`src/rtl/m72_pkg.sv`:
```
// Shared constants and types for the M72 video I/O blocks.
package m72_pkg;

   localparam int OBJ_WORDS = 512;
   localparam int OBJ_AW    = 9;
   localparam int OBJ_DW    = 16;

   typedef enum logic [1:0] {
      DMA_IDLE,
      DMA_COPY,
      DMA_FINISH
   } dma_state_t;

endpackage

```
`src/rtl/obj_dma_if.sv`:
```
// Object RAM read port, sprite-list buffer write port and DMA status.
interface obj_dma_if
   import m72_pkg::*;
#(
   parameter int AW = OBJ_AW,
   parameter int DW = OBJ_DW
);

   logic [AW-1:0] obj_addr;
   logic [DW-1:0] obj_data;
   logic [AW-1:0] buf_addr;
   logic [DW-1:0] buf_data;
   logic          buf_we;
   logic          busy;
   logic          done;

   modport master (
      output obj_addr,
      input  obj_data,
      output buf_addr,
      output buf_data,
      output buf_we,
      output busy,
      output done
   );

   modport slave (
      input  obj_addr,
      output obj_data,
      input  buf_addr,
      input  buf_data,
      input  buf_we,
      input  busy,
      input  done
   );

endinterface

```
`src/rtl/obj_dma_ce_edge_detect.sv`:
```
// Rising-edge detector whose history register only advances on ce cycles,
// so an edge seen while ce is low is reported on the next ce cycle.
module ce_edge_detect (
   input  logic clk,
   input  logic reset,
   input  logic ce,
   input  logic d,
   output logic rise
);

   logic d_q;

   // previous-sample register, held while ce is low
   always_ff @(posedge clk or posedge reset) begin
      if (reset)
         d_q <= 1'b0;
      else if (ce)
         d_q <= d;
   end

   assign rise = ce & d & ~d_q;

endmodule

```
`src/rtl/obj_dma.sv`:
```
// Sprite-list DMA: an arm from the DMA_ON port is latched as pending, and the
// next vblank rising edge copies object RAM into the sprite-list buffer.
//
//   state      | meaning
//   -----------+-----------------------------------------------------------
//   DMA_IDLE   | waiting for pending & vblank rise
//   DMA_COPY   | one read per ce cycle; writes trail reads by one ce cycle
//   DMA_FINISH | single ce cycle after the last write, done pulses
module obj_dma
   import m72_pkg::*;
#(
   parameter int WORDS = OBJ_WORDS,
   parameter int AW    = OBJ_AW,
   parameter int DW    = OBJ_DW
) (
   input  logic         clk,
   input  logic         reset,
   input  logic         ce,
   input  logic         dma_on,
   input  logic         vblank,
   obj_dma_if.master    bus
);

   localparam logic [AW:0]   RD_END  = (AW+1)'(WORDS);
   localparam logic [AW-1:0] WR_LAST = AW'(WORDS-1);

   dma_state_t    state, state_nx;
   logic          arm, vb_rise;
   logic          pending;
   logic          primed;
   logic [AW:0]   rd_cnt;
   logic [AW-1:0] obj_addr_q;
   logic [AW-1:0] wr_cnt;
   logic          start, wr_en, last_wr, we;
   logic [DW-1:0] wr_data;

   ce_edge_detect u_arm_edge (
      .clk   (clk),
      .reset (reset),
      .ce    (ce),
      .d     (dma_on),
      .rise  (arm)
   );

   ce_edge_detect u_vb_edge (
      .clk   (clk),
      .reset (reset),
      .ce    (ce),
      .d     (vblank),
      .rise  (vb_rise)
   );

   // state register
   always_ff @(posedge clk or posedge reset) begin
      if (reset)
         state <= DMA_IDLE;
      else if (ce)
         state <= state_nx;
   end

   // next state and per-cycle control strobes
   always_comb begin
      state_nx = state;
      start    = 1'b0;
      wr_en    = 1'b0;
      last_wr  = 1'b0;
      case (state)
         DMA_IDLE: begin
            if (pending && vb_rise) begin
               start    = 1'b1;
               state_nx = DMA_COPY;
            end
         end
         DMA_COPY: begin
            wr_en = primed;
            if (primed && wr_cnt == WR_LAST) begin
               last_wr  = 1'b1;
               state_nx = DMA_FINISH;
            end
         end
         DMA_FINISH: begin
            state_nx = DMA_IDLE;
         end
         default: begin
            state_nx = DMA_IDLE;
         end
      endcase
   end

   // pending flag, read/write counters and read address
   always_ff @(posedge clk or posedge reset) begin
      if (reset) begin
         pending    <= 1'b0;
         primed     <= 1'b0;
         rd_cnt     <= '0;
         obj_addr_q <= '0;
         wr_cnt     <= '0;
      end else if (ce) begin
         // an arm landing on the start cycle belongs to the next frame
         if (arm)
            pending <= 1'b1;
         else if (start)
            pending <= 1'b0;

         if (start) begin
            // address 0 goes out now; rd_cnt holds the next address to issue
            primed     <= 1'b0;
            rd_cnt     <= {{AW{1'b0}}, 1'b1};
            obj_addr_q <= '0;
            wr_cnt     <= '0;
         end else if (state == DMA_COPY) begin
            primed <= 1'b1;
            if (rd_cnt != RD_END) begin
               obj_addr_q <= rd_cnt[AW-1:0];
               rd_cnt     <= rd_cnt + 1'b1;
            end
            if (wr_en && !last_wr)
               wr_cnt <= wr_cnt + 1'b1;
         end
      end
   end

   assign we      = wr_en & ce;
   assign wr_data = we ? bus.obj_data : '0;

   assign bus.obj_addr = obj_addr_q;
   assign bus.buf_addr = wr_cnt;
   assign bus.buf_data = wr_data;
   assign bus.buf_we   = we;
   assign bus.busy     = (state == DMA_COPY);
   assign bus.done     = (state == DMA_FINISH) & ce;

endmodule

```
`src/flat_wrapper.sv`:
```
// flat-port wrapper written by rule: the top's interface ports become plain ports
module obj_dma_flat import m72_pkg::*;
#(
   parameter int WORDS = OBJ_WORDS,
   parameter int AW    = OBJ_AW,
   parameter int DW    = OBJ_DW
)
  (clk, reset, ce, dma_on, vblank, bus_obj_addr, bus_obj_data, bus_buf_addr, bus_buf_data, bus_buf_we, bus_busy, bus_done);
  obj_dma_if #(.AW(AW), .DW(DW)) bus_i ();
  input  logic clk;
  input  logic reset;
  input  logic ce;
  input  logic dma_on;
  input  logic vblank;
  output wire logic [$bits(bus_i.obj_addr)-1:0] bus_obj_addr;
  input wire logic [$bits(bus_i.obj_data)-1:0] bus_obj_data;
  output wire logic [$bits(bus_i.buf_addr)-1:0] bus_buf_addr;
  output wire logic [$bits(bus_i.buf_data)-1:0] bus_buf_data;
  output wire logic [$bits(bus_i.buf_we)-1:0] bus_buf_we;
  output wire logic [$bits(bus_i.busy)-1:0] bus_busy;
  output wire logic [$bits(bus_i.done)-1:0] bus_done;
  assign bus_obj_addr = bus_i.obj_addr;
  assign bus_i.obj_data = bus_obj_data;
  assign bus_buf_addr = bus_i.buf_addr;
  assign bus_buf_data = bus_i.buf_data;
  assign bus_buf_we = bus_i.buf_we;
  assign bus_busy = bus_i.busy;
  assign bus_done = bus_i.done;
  obj_dma #(.WORDS(WORDS), .AW(AW), .DW(DW)) u_core (.clk(clk), .reset(reset), .ce(ce), .dma_on(dma_on), .vblank(vblank), .bus(bus_i));
endmodule
```
`config.mk`:
```
export PLATFORM = ihp-sg13g2
export DESIGN_NAME = obj_dma_flat
export DESIGN_NICKNAME = d
export VERILOG_FILES = /design/src/rtl/m72_pkg.sv /design/src/rtl/obj_dma_if.sv /design/src/rtl/obj_dma_ce_edge_detect.sv /design/src/rtl/obj_dma.sv /design/src/flat_wrapper.sv
export SDC_FILE = /design/constraint.sdc
export NUM_CORES = 1
export LEC_CHECK = 0
export ABC_AREA = 1
export BUFFER_PORTS_ARGS = -buffer_cell sg13g2_buf_2
export CORE_ASPECT_RATIO = 0.75
export CORE_MARGIN = 18
export CORE_UTILIZATION = 25
export DETAILED_ROUTE_END_ITERATION = 7
export PLACE_DENSITY_LB_ADDON = 0.15
export SYNTH_ARGS = -nofsm -noshare
export SYNTH_HDL_FRONTEND = slang
export SYNTH_HIERARCHICAL = 1
export SYNTH_SLANG_ARGS = --single-unit
export TNS_END_PERCENT = 50
```
`constraint.sdc`:
```
create_clock -name clk -period 1.8 [get_ports clk]
set_input_delay 0.45 -clock clk [delete_from_list [all_inputs] [get_ports clk]]
set_output_delay 0.45 -clock clk [all_outputs]
set_load 0.005 [all_outputs]
```
Word level (Yosys, flattened, before mapping)

Index checks and enable logic that the tools add are counted.

$add $sub $neg: 2
Equality and inequality tests: 6
Mux-type cells: 22
Bitwise gates (word level): 8
Reductions and logical operators: 14

Operator list:

| kind                  | count |
|---|---|
| $mux 9                | 6 |
| $mux 10               | 3 |
| $mux 16               | 1 |
| $add 10x1->10 const B | 1 |
| $ne 10x10->1 const B  | 1 |
| $add 9x1->9 const B   | 1 |
| $eq 9x9->1 const B    | 1 |
| $mux 1                | 9 |
| $reduce_and 3->1      | 3 |
| $reduce_bool 2->1     | 4 |
| $and 1x1->1           | 6 |
| $mux 2                | 2 |
| $ne 2x1->1 const B    | 2 |
| $pmux 2 s2            | 1 |
| $reduce_and 2->1      | 2 |
| $logic_and 1x1->1     | 3 |
| $eq 2x1->1 const B    | 1 |
| $eq 2x2->1 const B    | 1 |
| $logic_not 2->1       | 1 |
| $not 1->1             | 2 |
| $logic_not 1->1       | 1 |

Bits in registers: 34
Input bits: 21
Word-level logic and storage cells: 60

Longest topological paths before layout

Gate-level depths: netlist of run 1.

Depth after elaboration: 9
Depth in mapped cells: 11
Mapped depth without buffers: 11

By module

Netlist of run 1, hierarchy kept.

Modules (own cells, without submodules):

| module         | times used | cells each | area an instance (µm²) | sequential area each (µm²) |
|---|---|---|---|---|
| obj_dma        | 1          | 216        | 3155.2                 | 1567.6 |
| ce_edge_detect | 2          | 7          | 98.0                   | 49.0 |

Least setup slack after synthesis of run 1

Ideal clock, no wire load.

Path type: input port to flip-flop
Start point: in ce
End point: reg u_core.rd_cnt[7]
Library setup time: 0.127 ns
Data arrival time: 1.300 ns
Required time: 1.673 ns
Slack: 0.373 ns
Stages on the path: 11
Buffers on the path: 1
Cell sequence: nand2_2 -> nor2_2 -> nand2_1 -> nor2_2 -> nand2_2 -> nand2_1 -> nand2_2 -> inv_2 -> buf_8 -> nand3_1 -> o21ai_1

Word-level cells in the longest chain between the ends: 7
Elaborated cells on any way between the ends: 9
Classes of those cells: mux (3); bitwise (2); reduce/logical (4)

RTL lines:

| item                         | line                         | source |
|---|---|---|
| start: declaration           | flat_wrapper.sv:12           | `input logic ce;` |
| $and 1x1->1 (*) (2 in a row) | obj_dma_ce_edge_detect.sv:21 | `assign rise = ce & d & ~d_q;` |
| net u_core.vb_rise           | obj_dma.sv:28                | `logic arm, vb_rise;` |
| $logic_and 1x1->1 (*)        | obj_dma.sv:69                | `if (pending && vb_rise) begin` |
| $mux 1 (*)                   | obj_dma.sv:69                |  |
| $mux 1 (*)                   | obj_dma.sv:67                | `case (state)` |
| $reduce_bool 2->1 (no line)  | --                           |  |
| $reduce_and 3->1 (no line)   | --                           |  |
| end signal: assignment       | obj_dma.sv:108               | `rd_cnt <= {{AW{1'b0}}, 1'b1};` |
| end signal: assignment       | obj_dma.sv:115               | `rd_cnt <= rd_cnt + 1'b1;` |
| end: declaration             | obj_dma.sv:31                | `logic [AW:0] rd_cnt;` |

The timed path passes the listed nets; every way through them passes the cells marked *.
A chain may end at the register's enable or synchronous reset.

Worst setup path in the final report of run 1

Start point: reg u_core.state[0]
End point: out bus_buf_data[5]

Word-level cells in the longest chain between the ends: 4

RTL lines:

| item                     | line               | source |
|---|---|---|
| start: declaration       | obj_dma.sv:27      | `dma_state_t state, state_nx;` |
| start signal: assignment | obj_dma.sv:58      | `state <= state_nx;` |
| $eq 2x1->1               | obj_dma.sv:67      |  |
| $mux 1                   | obj_dma.sv:67      |  |
| $and 1x1->1              | obj_dma.sv:123     | `assign we = wr_en & ce;` |
| $mux 16                  | obj_dma.sv:124     | `assign wr_data = we ? bus.obj_data : '0;` |
| end: declaration         | flat_wrapper.sv:18 | `output wire logic [$bits(bus_i.buf_data)-1:0] bus_buf_data;` |

Every way passes these cells.

==> summary.md, run 1 <==
| Metric | Value |
|---|---|
| Worst r2r path cells | 9 |
| Overall global routing resource usage | under 10% |
| Maximum number of pins on one net before global-route repair | 9 |
| Termination of the worst setup path | bus_buf_data[5] |
| Setup slack of the worst register-to-register path | 480 ps |
| Static leakage power | 569.0 nW |
| Antenna Cells | 0 |
| Vias in the first global route | 1,847 |
| Die Footprint | 23,120 um^2 |
| Routed length on Metal4 | 6 um |
| GPL Wtd Cong | 0.4530 |
| Share of post-route cells with drive strength above 1 | approximately 28% |
| Setup crit start kind | flop |
| Wire length per cell | 22.92 um |
| Number of levels the H-tree was split into | 3 |
| Sink Count | 34 |
| Via density per instance | 5.321 |
| Synthesis Warnings | 6 |
| Hold depth | 2 |
| Worst-skew pair later-pin latency | 230 ps |
| Final antenna-violating net count | 0 |
| Layout Skew | 6.279 ps |
| Worst-Margin Slew | 248.7 ps |
| Total Neg Setup Slack | 0 ps |
| Worst max-slew margin expressed relative to the limit | 90.08% |
| CTS root buffer | buf_4 |
| Final net count | 335 |
| Core area | 13,110 um^2 |
| Initial core utilization | 25.55% |
| Worst path arrival time | 1160 ps |
| Overall routed net length | 7289 um |
| Primary FF master, synth | dfrbpq_1 |
| Synth top area cells | dfrbpq_1 (50%), nand2_1 (6.5%), nor2b_1 (5.7%), nand3_1 (5.4%), nor2_1 (5.2%) |
| Number of top-level pins | 58 |
| First-pass DRT Iterations | 4 |
| Max-fanout violation count | 0 |
| Vias post-DR | around 1,700 |
| Yosys top cell by area | dfrbpq_1 |
| Mapped cell area | 3351 um^2 |
| Layout Area Growth over Synthesis | 23.44% |
| Critical path endpoint category | output pin |
| Chip height | between 100 and 150 um |
| Area share of the largest cell type after synthesis | between 40% and 50% |
| Number of antenna violations at the first check in global routing | 0 |
| Post-Synthesis Mean Instance Area | 14.57 um^2 |
| Unrepaired setup endpoints after global routing | false |
| Kind of critical path | reg -> out |
| Maximum root-to-sink buffer count | 2 |
| Tapcells | 0 |
| Count of unresolved DRC violations after routing | 0 |
| WP data required | between 1000 and 1500 ps |
| Placed standard-cell area | 3970 um^2 |
| Maximum capacitance violations | 0 |
| Starting DRC count in detailed routing | 65 |
| Post-synthesis cell count | 230 |
| Most frequent cell after synthesis | dfrbpq_1 |
| Placed wire-length estimate after detailed placement | between 5000 and 6000 um |
| Highest Clock Rate | roughly 620 MHz |
| Min-Delay Path Class | reg -> reg |
| Worst setup path startpoint | u_core/state[0] |
| Final-report max-slew violation count | 0 |
| Count of distinct cell types in the synthesized netlist | 22 |
| Number of flip-flops and latches in the synthesized netlist | 34 |
| Sequential area share after synthesis | 49.70% |
| Final cell area excluding filler cells | about 4100 um^2 |
| Global-route wire length before repair | 11,650 um |
| Clock-pin slew reported for the worst setup and hold paths after clock tree synthesis | 40 ps |
| Worst R2R End | u_core/bus.buf_addr[3] |
| X dimension of the die | ~170 um |
| Top cell types by occurrence after synthesis | dfrbpq_1 (34), nand2_1 (30), inv_1 (29) |
| Core Rows | 26 |
| Worst Path Max Fanout | 8 |
| R2R Path Start | u_core/bus.buf_addr[0] |
| Outcome | finished clean |
| Period minus WS final | roughly 1600 ps |
| Worst Hold Margin | 301.3 ps |
| Final-report hold violation count | 0 |
| Syn_nets | 251 |
| Metal3 WL post-DR | around 3500 um |
| Power density over the cells | just under 600 nW/um^2 |
| Length of routed wiring on Metal2 | 3768 um |
| Number of post-CTS setup repair buffers | 0 |
| Fin crit share | 89.56% |
| Total power after layout | 2.466 mW |
| Highest ir drop seen on vdd | roughly 3800 uV |
| DP Worst Slack | 248.1 ps |
| Number of port buffers | 57 |
| Global-route congestion overflow total | 0 |
| Worst-case setup margin in the final layout | 188.0 ps |
| CTS tree | done |
| Total of endpoints with negative setup slack in the final report | 0 |
| CTS Buf Count | 9 |
[power breakdown]
part,total (mW),switching (mW),internal (mW)
Clock,0.390,0.197,0.193
Sequential,1.42,0.0941,1.33
Combinational,0.655,0.355,0.300
[state kept, by name, summed over array words and instances, names as in the netlist]
| signal | flops |
|---|---|
| u_core/primed | 1 |
| u_core/pending | 1 |
| u_core/u_vb_edge/d_q | 1 |
| u_core/bus.buf_addr | 9 |
| u_core/state | 2 |
| u_core/u_arm_edge/d_q | 1 |
| u_core/bus.obj_addr | 9 |
| u_core/rd_cnt | 10 |
[metrics by stage]
step,utilization [%],std cells
final,31.54,318
after CTS,31.52,318
after floorplan,-,230
after detailed placement,30.27,303
after global placement,30.27,303
after global routing,31.54,318
[cell type report]
type,instances,area (um^2)
clock buffers,9,130.6
multi-input cells,159,1450
clock inverters,6,32.66
fillers,924,8978
repair buffers,78,678.6
flip-flops and latches,34,1666
inverters,32,179.6
[repair_timing]
action	4_1_cts	5_1_grt
setup endpoints to repair	0	15
gates resized for setup	0	1
hold buffers	0	0
[cell usage in the layout (no fill, tap or decap), drive strengths merged]
| cell type | netlist | routed |
|---|---|---|
| a21o | 8 | 8 |
| nand3 | 20 | 20 |
| xnor2 | 5 | 5 |
| buf | 5 | 87 |
| nor2 | 29 | 29 |
| nor2b | 22 | 22 |
| nor4 | 1 | 1 |
| dfrbpq | 34 | 34 |
| o21ai | 9 | 9 |
| nor3 | 21 | 21 |
| and2 | 1 | 1 |
| a21oi | 4 | 4 |
| inv | 32 | 38 |
| nand2 | 38 | 38 |
| nand4 | 1 | 1 |
[worst max-delay path, stage by stage, from the launching register on]
cell and delay (ps):
dfrbpq_1 200, inv_1 50, nor2_1 140, nand2_2 110, nor2_2 70, inv_1 60
buf_1 130, nor2b_1 80, buf_2 90
[how the worst min path moves through the flow]
stage	from	endpoint	slack (ps)
finish	u_core/pending	u_core/pending	300
CTS	u_core/pending	u_core/pending	300
detailed placement	u_core/pending	u_core/pending	290
global placement	u_core/pending	u_core/pending	290
global route	u_core/u_vb_edge/d_q	u_core/u_vb_edge/d_q	320
floorplan	u_core/pending	u_core/pending	270
[metal layers]
layer | global-route usage, % | share of wire [%]
Metal4 | 0 | 0.082
Metal3 | 8.193 | 48
Metal5 | 0 | 0
Metal2 | 10.33 | 52
[cells by family (layout without fill, tap and decap cells)]
kind of cell           Yosys count  in the layout  synth area share, %
XOR/XNOR                         5              5                2.166
AO/OA/AOI/OAI                   21             21                6.551
buffers and inverters           37            125                7.147
AND/OR/NAND/NOR                133            133                34.43
flip-flops                      34             34                49.70
Note: power is estimated with default switching activity, not from simulation.
==> run 2: changes to the inputs <==
CELL_PAD_IN_SITES_DETAIL_PLACEMENT = 1   (was default)
CELL_PAD_IN_SITES_GLOBAL_PLACEMENT = 1   (was default)
==> run 2 against run 1 <==
  * Global-route usage up 0.27 points
  * Final cell count down 1.3%
  * Maximum frequency down 0.14%
  * Largest cell class unchanged
==> summary.md, run 2 (synthesis gave the netlist of run 1 again) <==
| Metric | Value |
|---|---|
| Final antenna-violating net count | 0 (unchanged) |
| Worst path arrival time | 1160 ps (about the same) |
| Sink Count | 34 (unchanged) |
| Highest Clock Rate | 619.5 MHz (-0.14%) |
| Unrepaired setup endpoints after global routing | false |
| Maximum number of pins on one net before global-route repair | 9 (unchanged) |
| Initial core utilization | 25.55% (unchanged) |
| Tapcells | 0 (unchanged) |
| Max-fanout violation count | 0 (unchanged) |
| Min-Delay Path Class | reg -> reg |
| Starting DRC count in detailed routing | 65 (unchanged) |
| Core Rows | 26 (unchanged) |
| DP Worst Slack | 57.25 ps (-190.9 ps) |
| Layout Area Growth over Synthesis | 22.58% |
| Commonest cells after routing, fill and taps aside | buf_2 (59), inv_1 (34), dfrbpq_1 (34) |
| Overall routed net length | 8057 um (+11%) |
| CTS tree | done |
| Comb power frac | 26.6% (about the same) |
| Wire length per cell | 25.66 um (+12%) |
| CTS Buf Count | 9 (unchanged) |
| Vias in the first global route | 1,852 (+0.27%) |
| Worst-skew pair later-pin latency | 230 ps (about the same) |
| Number of levels the H-tree was split into | 3 (unchanged) |
| Hold wc startpoint | u_core/pending |
| Power density over the cells | 601.6 nW/um^2 (+0.94%) |
| Worst setup path startpoint | u_core/state[0] |
| Highest ir drop seen on vdd | 5844 uV (+55%) |
| Layout Skew | 3.747 ps (-2.533 ps) |
| Clock-pin slew reported for the worst setup and hold paths after clock tree synthesis | 40 ps (about the same) |
| Clock group share of total power | 15.7% (about the same) |
| Count of unresolved DRC violations after routing | 0 (unchanged) |
| Outcome | finished clean |
| Power dissipated by switching net loads | 660.5 uW (+2.3%) |
| Final net count | 331 (-1.2%) |
| GPL Wtd Cong | 0.4657 (+2.8%) |
| Die Footprint | 23,120 um^2 (unchanged) |
| First-pass DRT Iterations | 4 (unchanged) |
| Global-route wire length before repair | 12,190 um (+4.6%) |
| Maximum root-to-sink buffer count | 2 (unchanged) |
| Most common cell after layout, fill and taps aside | buf_2 |
| Length of routed wiring on Metal2 | 3729 um (-1.0%) |
| Cell internal pwr | 1.810 mW (-0.50%) |
| Total Neg Setup Slack | 0 ps (unchanged) |
| Via density per instance | 5.404 (+1.6%) |
| Antenna Cells | 0 (unchanged) |
| Critical path endpoint category | output pin |
| Static leakage power | 548.0 nW (-3.7%) |
| Worst max-slew margin expressed relative to the limit | 90.12% (about the same) |
| Core area | 13,110 um^2 (unchanged) |
| Worst Path Max Fanout | 8 (unchanged) |
| Storage element area | 1666 um^2 (unchanged) |
| Number of post-CTS setup repair buffers | 0 (unchanged) |
| Maximum capacitance violations | 0 (unchanged) |
| Final-report hold violation count | 0 (unchanged) |
| Number of top-level pins | 58 (unchanged) |
| CTS root buffer | buf_4 |
| Chip height | 136.3 um (unchanged) |
| Total of endpoints with negative setup slack in the final report | 0 (unchanged) |
| Vias post-DR | 1,697 (+0.30%) |
| Placed wire-length estimate after detailed placement | 6409 um (+8.9%) |
| WP data required | 1350 ps (about the same) |
| Metal3 WL post-DR | 4320 um (+23%) |
| Worst-case setup margin in the final layout | 185.7 ps (-2.272 ps) |
| Period minus WS final | 1614 ps (+2.272 ps) |
| X dimension of the die | 169.7 um (unchanged) |
| Final-report max-slew violation count | 0 (unchanged) |
| R2R Path Start | u_core/bus.buf_addr[0] |
| Global-route congestion overflow total | 0 (unchanged) |
| Fin crit share | 89.68% (+0.13 points) |
| Number of port buffers | 57 (unchanged) |
| Setup crit start kind | flop |
| Share of post-route cells with drive strength above 1 | 28.66% (+0.99 points) |
| Filler instances | 994 (+7.6%) |
| Multi-input combinational cell area | 1453 um^2 (+0.25%) |
| Max reg flops | 10 (unchanged) |
| Routed length on Metal4 | 7 um (+17%) |
| Switching fraction of total power | 26.73% (+0.54 points) |
| Register ranked first by flip-flop count | u_core/rd_cnt |
| Number of antenna violations at the first check in global routing | 0 (unchanged) |
| Kind of critical path | reg -> out |
| Post-cts hold buffer count | 0 (unchanged) |
| Flop pwr share | 57.6% (about the same) |
| Worst-Margin Slew | 247.7 ps (-0.9608 ps) |
| Overall global routing resource usage | 4.837% (+0.27 points) |
## run 2: cell type report
cell class / instances / area share, %
Timing Repair Buffer: 74 / 15.68
Clock inverter: 6 / 0.7951
Multi-Input combinational cell: 159 / 35.38
Inverter: 32 / 4.417
Clock buffer: 9 / 3.180
Sequential cell: 34 / 40.55
## run 2: path summary, 6_finish.rpt
kind	end	slack, ps	depth (start not counted)
worst max-delay path	bus_buf_data[11]	190	8
worst min-delay path	u_core/pending	300	2
worst max register to register	u_core/bus.buf_addr[0]	440	9
worst min register to register	u_core/pending	300	2
max in group asynchronous	u_core/bus.obj_addr[1]	860	3
min in group asynchronous	u_core/u_arm_edge/d_q	430	2
## run 2: power by group through the flow
stage,logic [mW],clock network (mW),registers [mW]
floorplan,0.404,0,1.42
global placement,0.670,0,1.44
detailed placement,0.665,0,1.44
CTS,0.672,0.408,1.43
global route,0.751,0.447,1.45
finish,0.658,0.388,1.42
## run 2: layer usage
metal	vias up	part of all wire (%)	global-route usage [%]
Metal1	923	-	-
Metal2	772	46	10.08
Metal3	2	54	9.297
Metal4	0	0.087	0
Metal5	-	0	0
## run 2: worst max-delay path, stage by stage, from the launching register on
cell	delay (ps)
dfrbpq_1	210
inv_1	60
nor2_2	90
nand2_2	80
nor2_2	100
inv_2	80
buf_2	130
nor2b_1	90
buf_2	100
## run 2: per-stage QoR
step / power (mW) / std cells / hold WS (ps) / utilization [%] / area [um^2]
2_1_floorplan: 1.821 / 230 / 267.3 / - / 3351
3_3_place_gp: 2.111 / 299 / 288.2 / 29.99 / 3934
3_5_place_dp: 2.106 / 299 / 293.6 / 29.99 / 3934
4_1_cts: 2.508 / 314 / 307.6 / 31.25 / 4099
5_1_grt: 2.644 / 314 / 323.7 / 31.32 / 4108
6_report: 2.471 / 314 / 301.6 / 31.32 / 4108
## run 2: what timing repair did
action                     in CTS  in global routing
hold endpoints to repair        0                  0
setup endpoints to repair       8                 11
resized for setup               1                  3
==> run 3: changes to the inputs <==
BUFFER_PORTS_ARGS = default   (was -buffer_cell sg13g2_buf_2)
DONT_BUFFER_PORTS = 1   (was default)
==> run 3 against run 2 <==
  * Combinational power decreased by 22%
  * Non-clock buffer count decreased by 57
  * Worst hold slack got worse by 10 ps
  * Sequential share of layout area is 5.8 points higher
  * Clock skew is 2.7 ps higher
  * Critical endpoint is now bus_buf_data[7]
==> summary.md, run 3 (synthesis gave the netlist of run 1 again) <==
| Metric | Value |
|---|---|
| Outcome | finished clean |
| Initial core utilization | 25.55% (unchanged) |
| Total Neg Setup Slack | 0 ps (unchanged) |
| Period minus WS final | 1581 ps (-33.27 ps) |
| Worst path max stage delay | 210 ps (about the same) |
| Post-cts hold buffer count | 0 (unchanged) |
| Number of levels the H-tree was split into | 3 (unchanged) |
| Number of port buffers | 0 (-100%) |
| Total instance count after detailed placement | 242 (-19%) |
| Global-route congestion overflow total | 0 (unchanged) |
| CTS tree | done |
| Number of post-CTS setup repair buffers | 0 (unchanged) |
| Critical path endpoint category | output pin |
| Setup crit start kind | flop |
| Commonest cells after routing, fill and taps aside | inv_1 (35), dfrbpq_1 (34), nand2_1 (29) |
| Share of post-route cells with drive strength above 1 | 12.84% (-16 points) |
| Final antenna-violating net count | 0 (unchanged) |
| Vias post-DR | 1,524 (-10%) |
| Min-Delay Path Class | reg -> reg |
| Filler instances | 986 (-0.80%) |
| Crit-path cells | inv_1, nor2_2, nand2_2, nor2_2, inv_1, buf_2, nor2b_1 |
| Power density over the cells | 653.3 nW/um^2 (+8.6%) |
| Critical path buffers and inverters | 3 (-1) |
| Overall routed net length | 7354 um (-8.7%) |
| Placed wire-length estimate after detailed placement | 5811 um (-9.3%) |
| Highest Clock Rate | 632.5 MHz (+2.1%) |
| Antenna Cells | 0 (unchanged) |
| Worst Path Max Fanout | 8 (unchanged) |
| Sink Count | 34 (unchanged) |
| Unrepaired setup endpoints after global routing | false |
| Fin crit share | 87.83% (-1.8 points) |
| Highest ir drop seen on vdd | 15,050 uV (+160%) |
| Clock-pin slew reported for the worst setup and hold paths after clock tree synthesis | 40 ps (about the same) |
| Wire length per cell | 28.61 um (+12%) |
| Number of antenna violations at the first check in global routing | 0 (unchanged) |
| Chip height | 136.3 um (unchanged) |
| WP data required | 1350 ps (about the same) |
| Die Footprint | 23,120 um^2 (unchanged) |
| Clock group share of total power | 16.6% (+0.9 points) |
| Max-fanout violation count | 0 (unchanged) |
| Starting DRC count in detailed routing | 54 (-17%) |
| Critical-path top delay cell | dfrbpq_1 |
| First-pass DRT Iterations | 4 (unchanged) |
| Core Rows | 26 (unchanged) |
| Register ranked first by flip-flop count | u_core/rd_cnt |
| CTS Buf Count | 9 (unchanged) |
| Final net count | 274 (-17%) |
| Kind of critical path | reg -> out |
| Via density per instance | 5.930 (+9.7%) |
| Switching fraction of total power | 26.69% (-0.033 points) |
| Final-report hold violation count | 0 (unchanged) |
| CTS root buffer | buf_4 |
| Worst-Margin Slew | 231.3 ps (-16.41 ps) |
| Static leakage power | 582.5 nW (+6.3%) |
| Maximum number of pins on one net before global-route repair | 9 (unchanged) |
| Worst path arrival time | 1130 ps (-30 ps) |
| Tapcells | 0 (unchanged) |
| Maximum root-to-sink buffer count | 2 (unchanged) |
| Most common cell after layout, fill and taps aside | inv_1 |
| Layout Area Growth over Synthesis | 7.147% |
| Number of top-level pins | 58 (unchanged) |
| Total power after layout | 2.346 mW (-5.1%) |
| Worst-skew pair later-pin latency | 230 ps (about the same) |
| Comb power frac | 21.8% (-4.8 points) |
| Max reg flops | 10 (unchanged) |
| Overall global routing resource usage | 4.605% (-0.23 points) |
| Flop pwr share | 61.6% (+4.0 points) |
| Cell internal pwr | 1.719 mW (-5.0%) |
| Total of endpoints with negative setup slack in the final report | 0 (unchanged) |
| X dimension of the die | 169.7 um (unchanged) |
| Layout Skew | 6.491 ps (+2.745 ps) |
| Utilization of the core after routing | 27.38% (-3.9 points) |
| Final-report max-slew violation count | 0 (unchanged) |
| Count of unresolved DRC violations after routing | 0 (unchanged) |
| Worst max-slew margin expressed relative to the limit | 90.77% (+0.65 points) |
| Count of non-filler cells in the finished layout | 257 (-18%) |
| Top Family by Delay on Critical Path | simple AND/OR/NAND/NOR gates |
| Power dissipated by switching net loads | 626.2 uW (-5.2%) |
| Core area | 13,110 um^2 (unchanged) |
| Global-route wire length before repair | 11,480 um (-5.8%) |
| GPL Wtd Cong | 0.4767 (+2.4%) |
| Vias in the first global route | 1,652 (-11%) |
| Maximum capacitance violations | 0 (unchanged) |
## run 3: changes by cell type in the layout (fill, tap and decap cells not counted)
cell and change:
buf_2 -56, buf_1 -1, inv_2 -1, inv_1 +1
## run 3: final timing paths
| kind | startpoint | end | slack (ps) | depth (start not counted) |
|---|---|---|---|---|
| setup / recovery | u_core/state[0] | bus_buf_data[7] | 220 | 7 |
| hold / removal | u_core/pending | u_core/pending | 290 | 2 |
| setup reg to reg | u_core/bus.buf_addr[0] | u_core/bus.buf_addr[6] | 390 | 9 |
| hold reg to reg | u_core/pending | u_core/pending | 290 | 2 |
| max in group asynchronous | reset | u_core/bus.obj_addr[1] | 1040 | 2 |
| min in group asynchronous | reset | u_core/u_arm_edge/d_q | 350 | 1 |
## run 3: tightest hold or removal path, cell delays in order, from the launching register on
cell,delay (ps)
dfrbpq_1,180
nand2_1,40
o21ai_1,40
## run 3: metal layers
metal | track usage (%) | wire (um) | vias to the layer above
Metal1 | - | - | 810
Metal2 | 10.15 | 3342 | 714
Metal3 | 8.450 | 4012 | 0
Metal4 | 0 | 0 | 0
Metal5 | 0 | 0 | -
## run 3: cell type report
cell class                 instances  area, um^2  area share, %
clock inverter                     6       32.66         0.9095
sequential                        34        1666          46.39
inverter                          32       179.6          5.003
clock buffer                       9       130.6          3.638
timing repair buffer              17       128.8          3.588
multi-input combinational        159        1453          40.47
## run 3: power groups by stage
| stage | Combinational (mW) | Clock, mW | Sequential (mW) |
|---|---|---|---|
| global route | 0.594 | 0.442 | 1.48 |
| finish | 0.511 | 0.389 | 1.45 |
| floorplan | 0.404 | 0 | 1.42 |
| global placement | 0.519 | 0 | 1.47 |
| CTS | 0.514 | 0.411 | 1.46 |
| detailed placement | 0.512 | 0 | 1.47 |
## run 3: what timing repair did
item / 4_1_cts / 5_1_grt
hold endpoints to repair: 0 / 0
gates resized for setup: 0 / 3
setup endpoints to repair: 0 / 16
## run 3: metrics by stage
| step | hold slack (ps) | setup slack [ps] | cell area [um^2] |
|---|---|---|---|
| after detailed placement | 281.2 | 235.6 | 3418 |
| after global placement | 280.5 | 284.1 | 3418 |
| final | 291.5 | 219.0 | 3591 |
| after global routing | 306.7 | 15.41 | 3591 |
| after floorplan | 267.3 | 372.9 | 3351 |
| after CTS | 295.6 | 10.52 | 3582 |
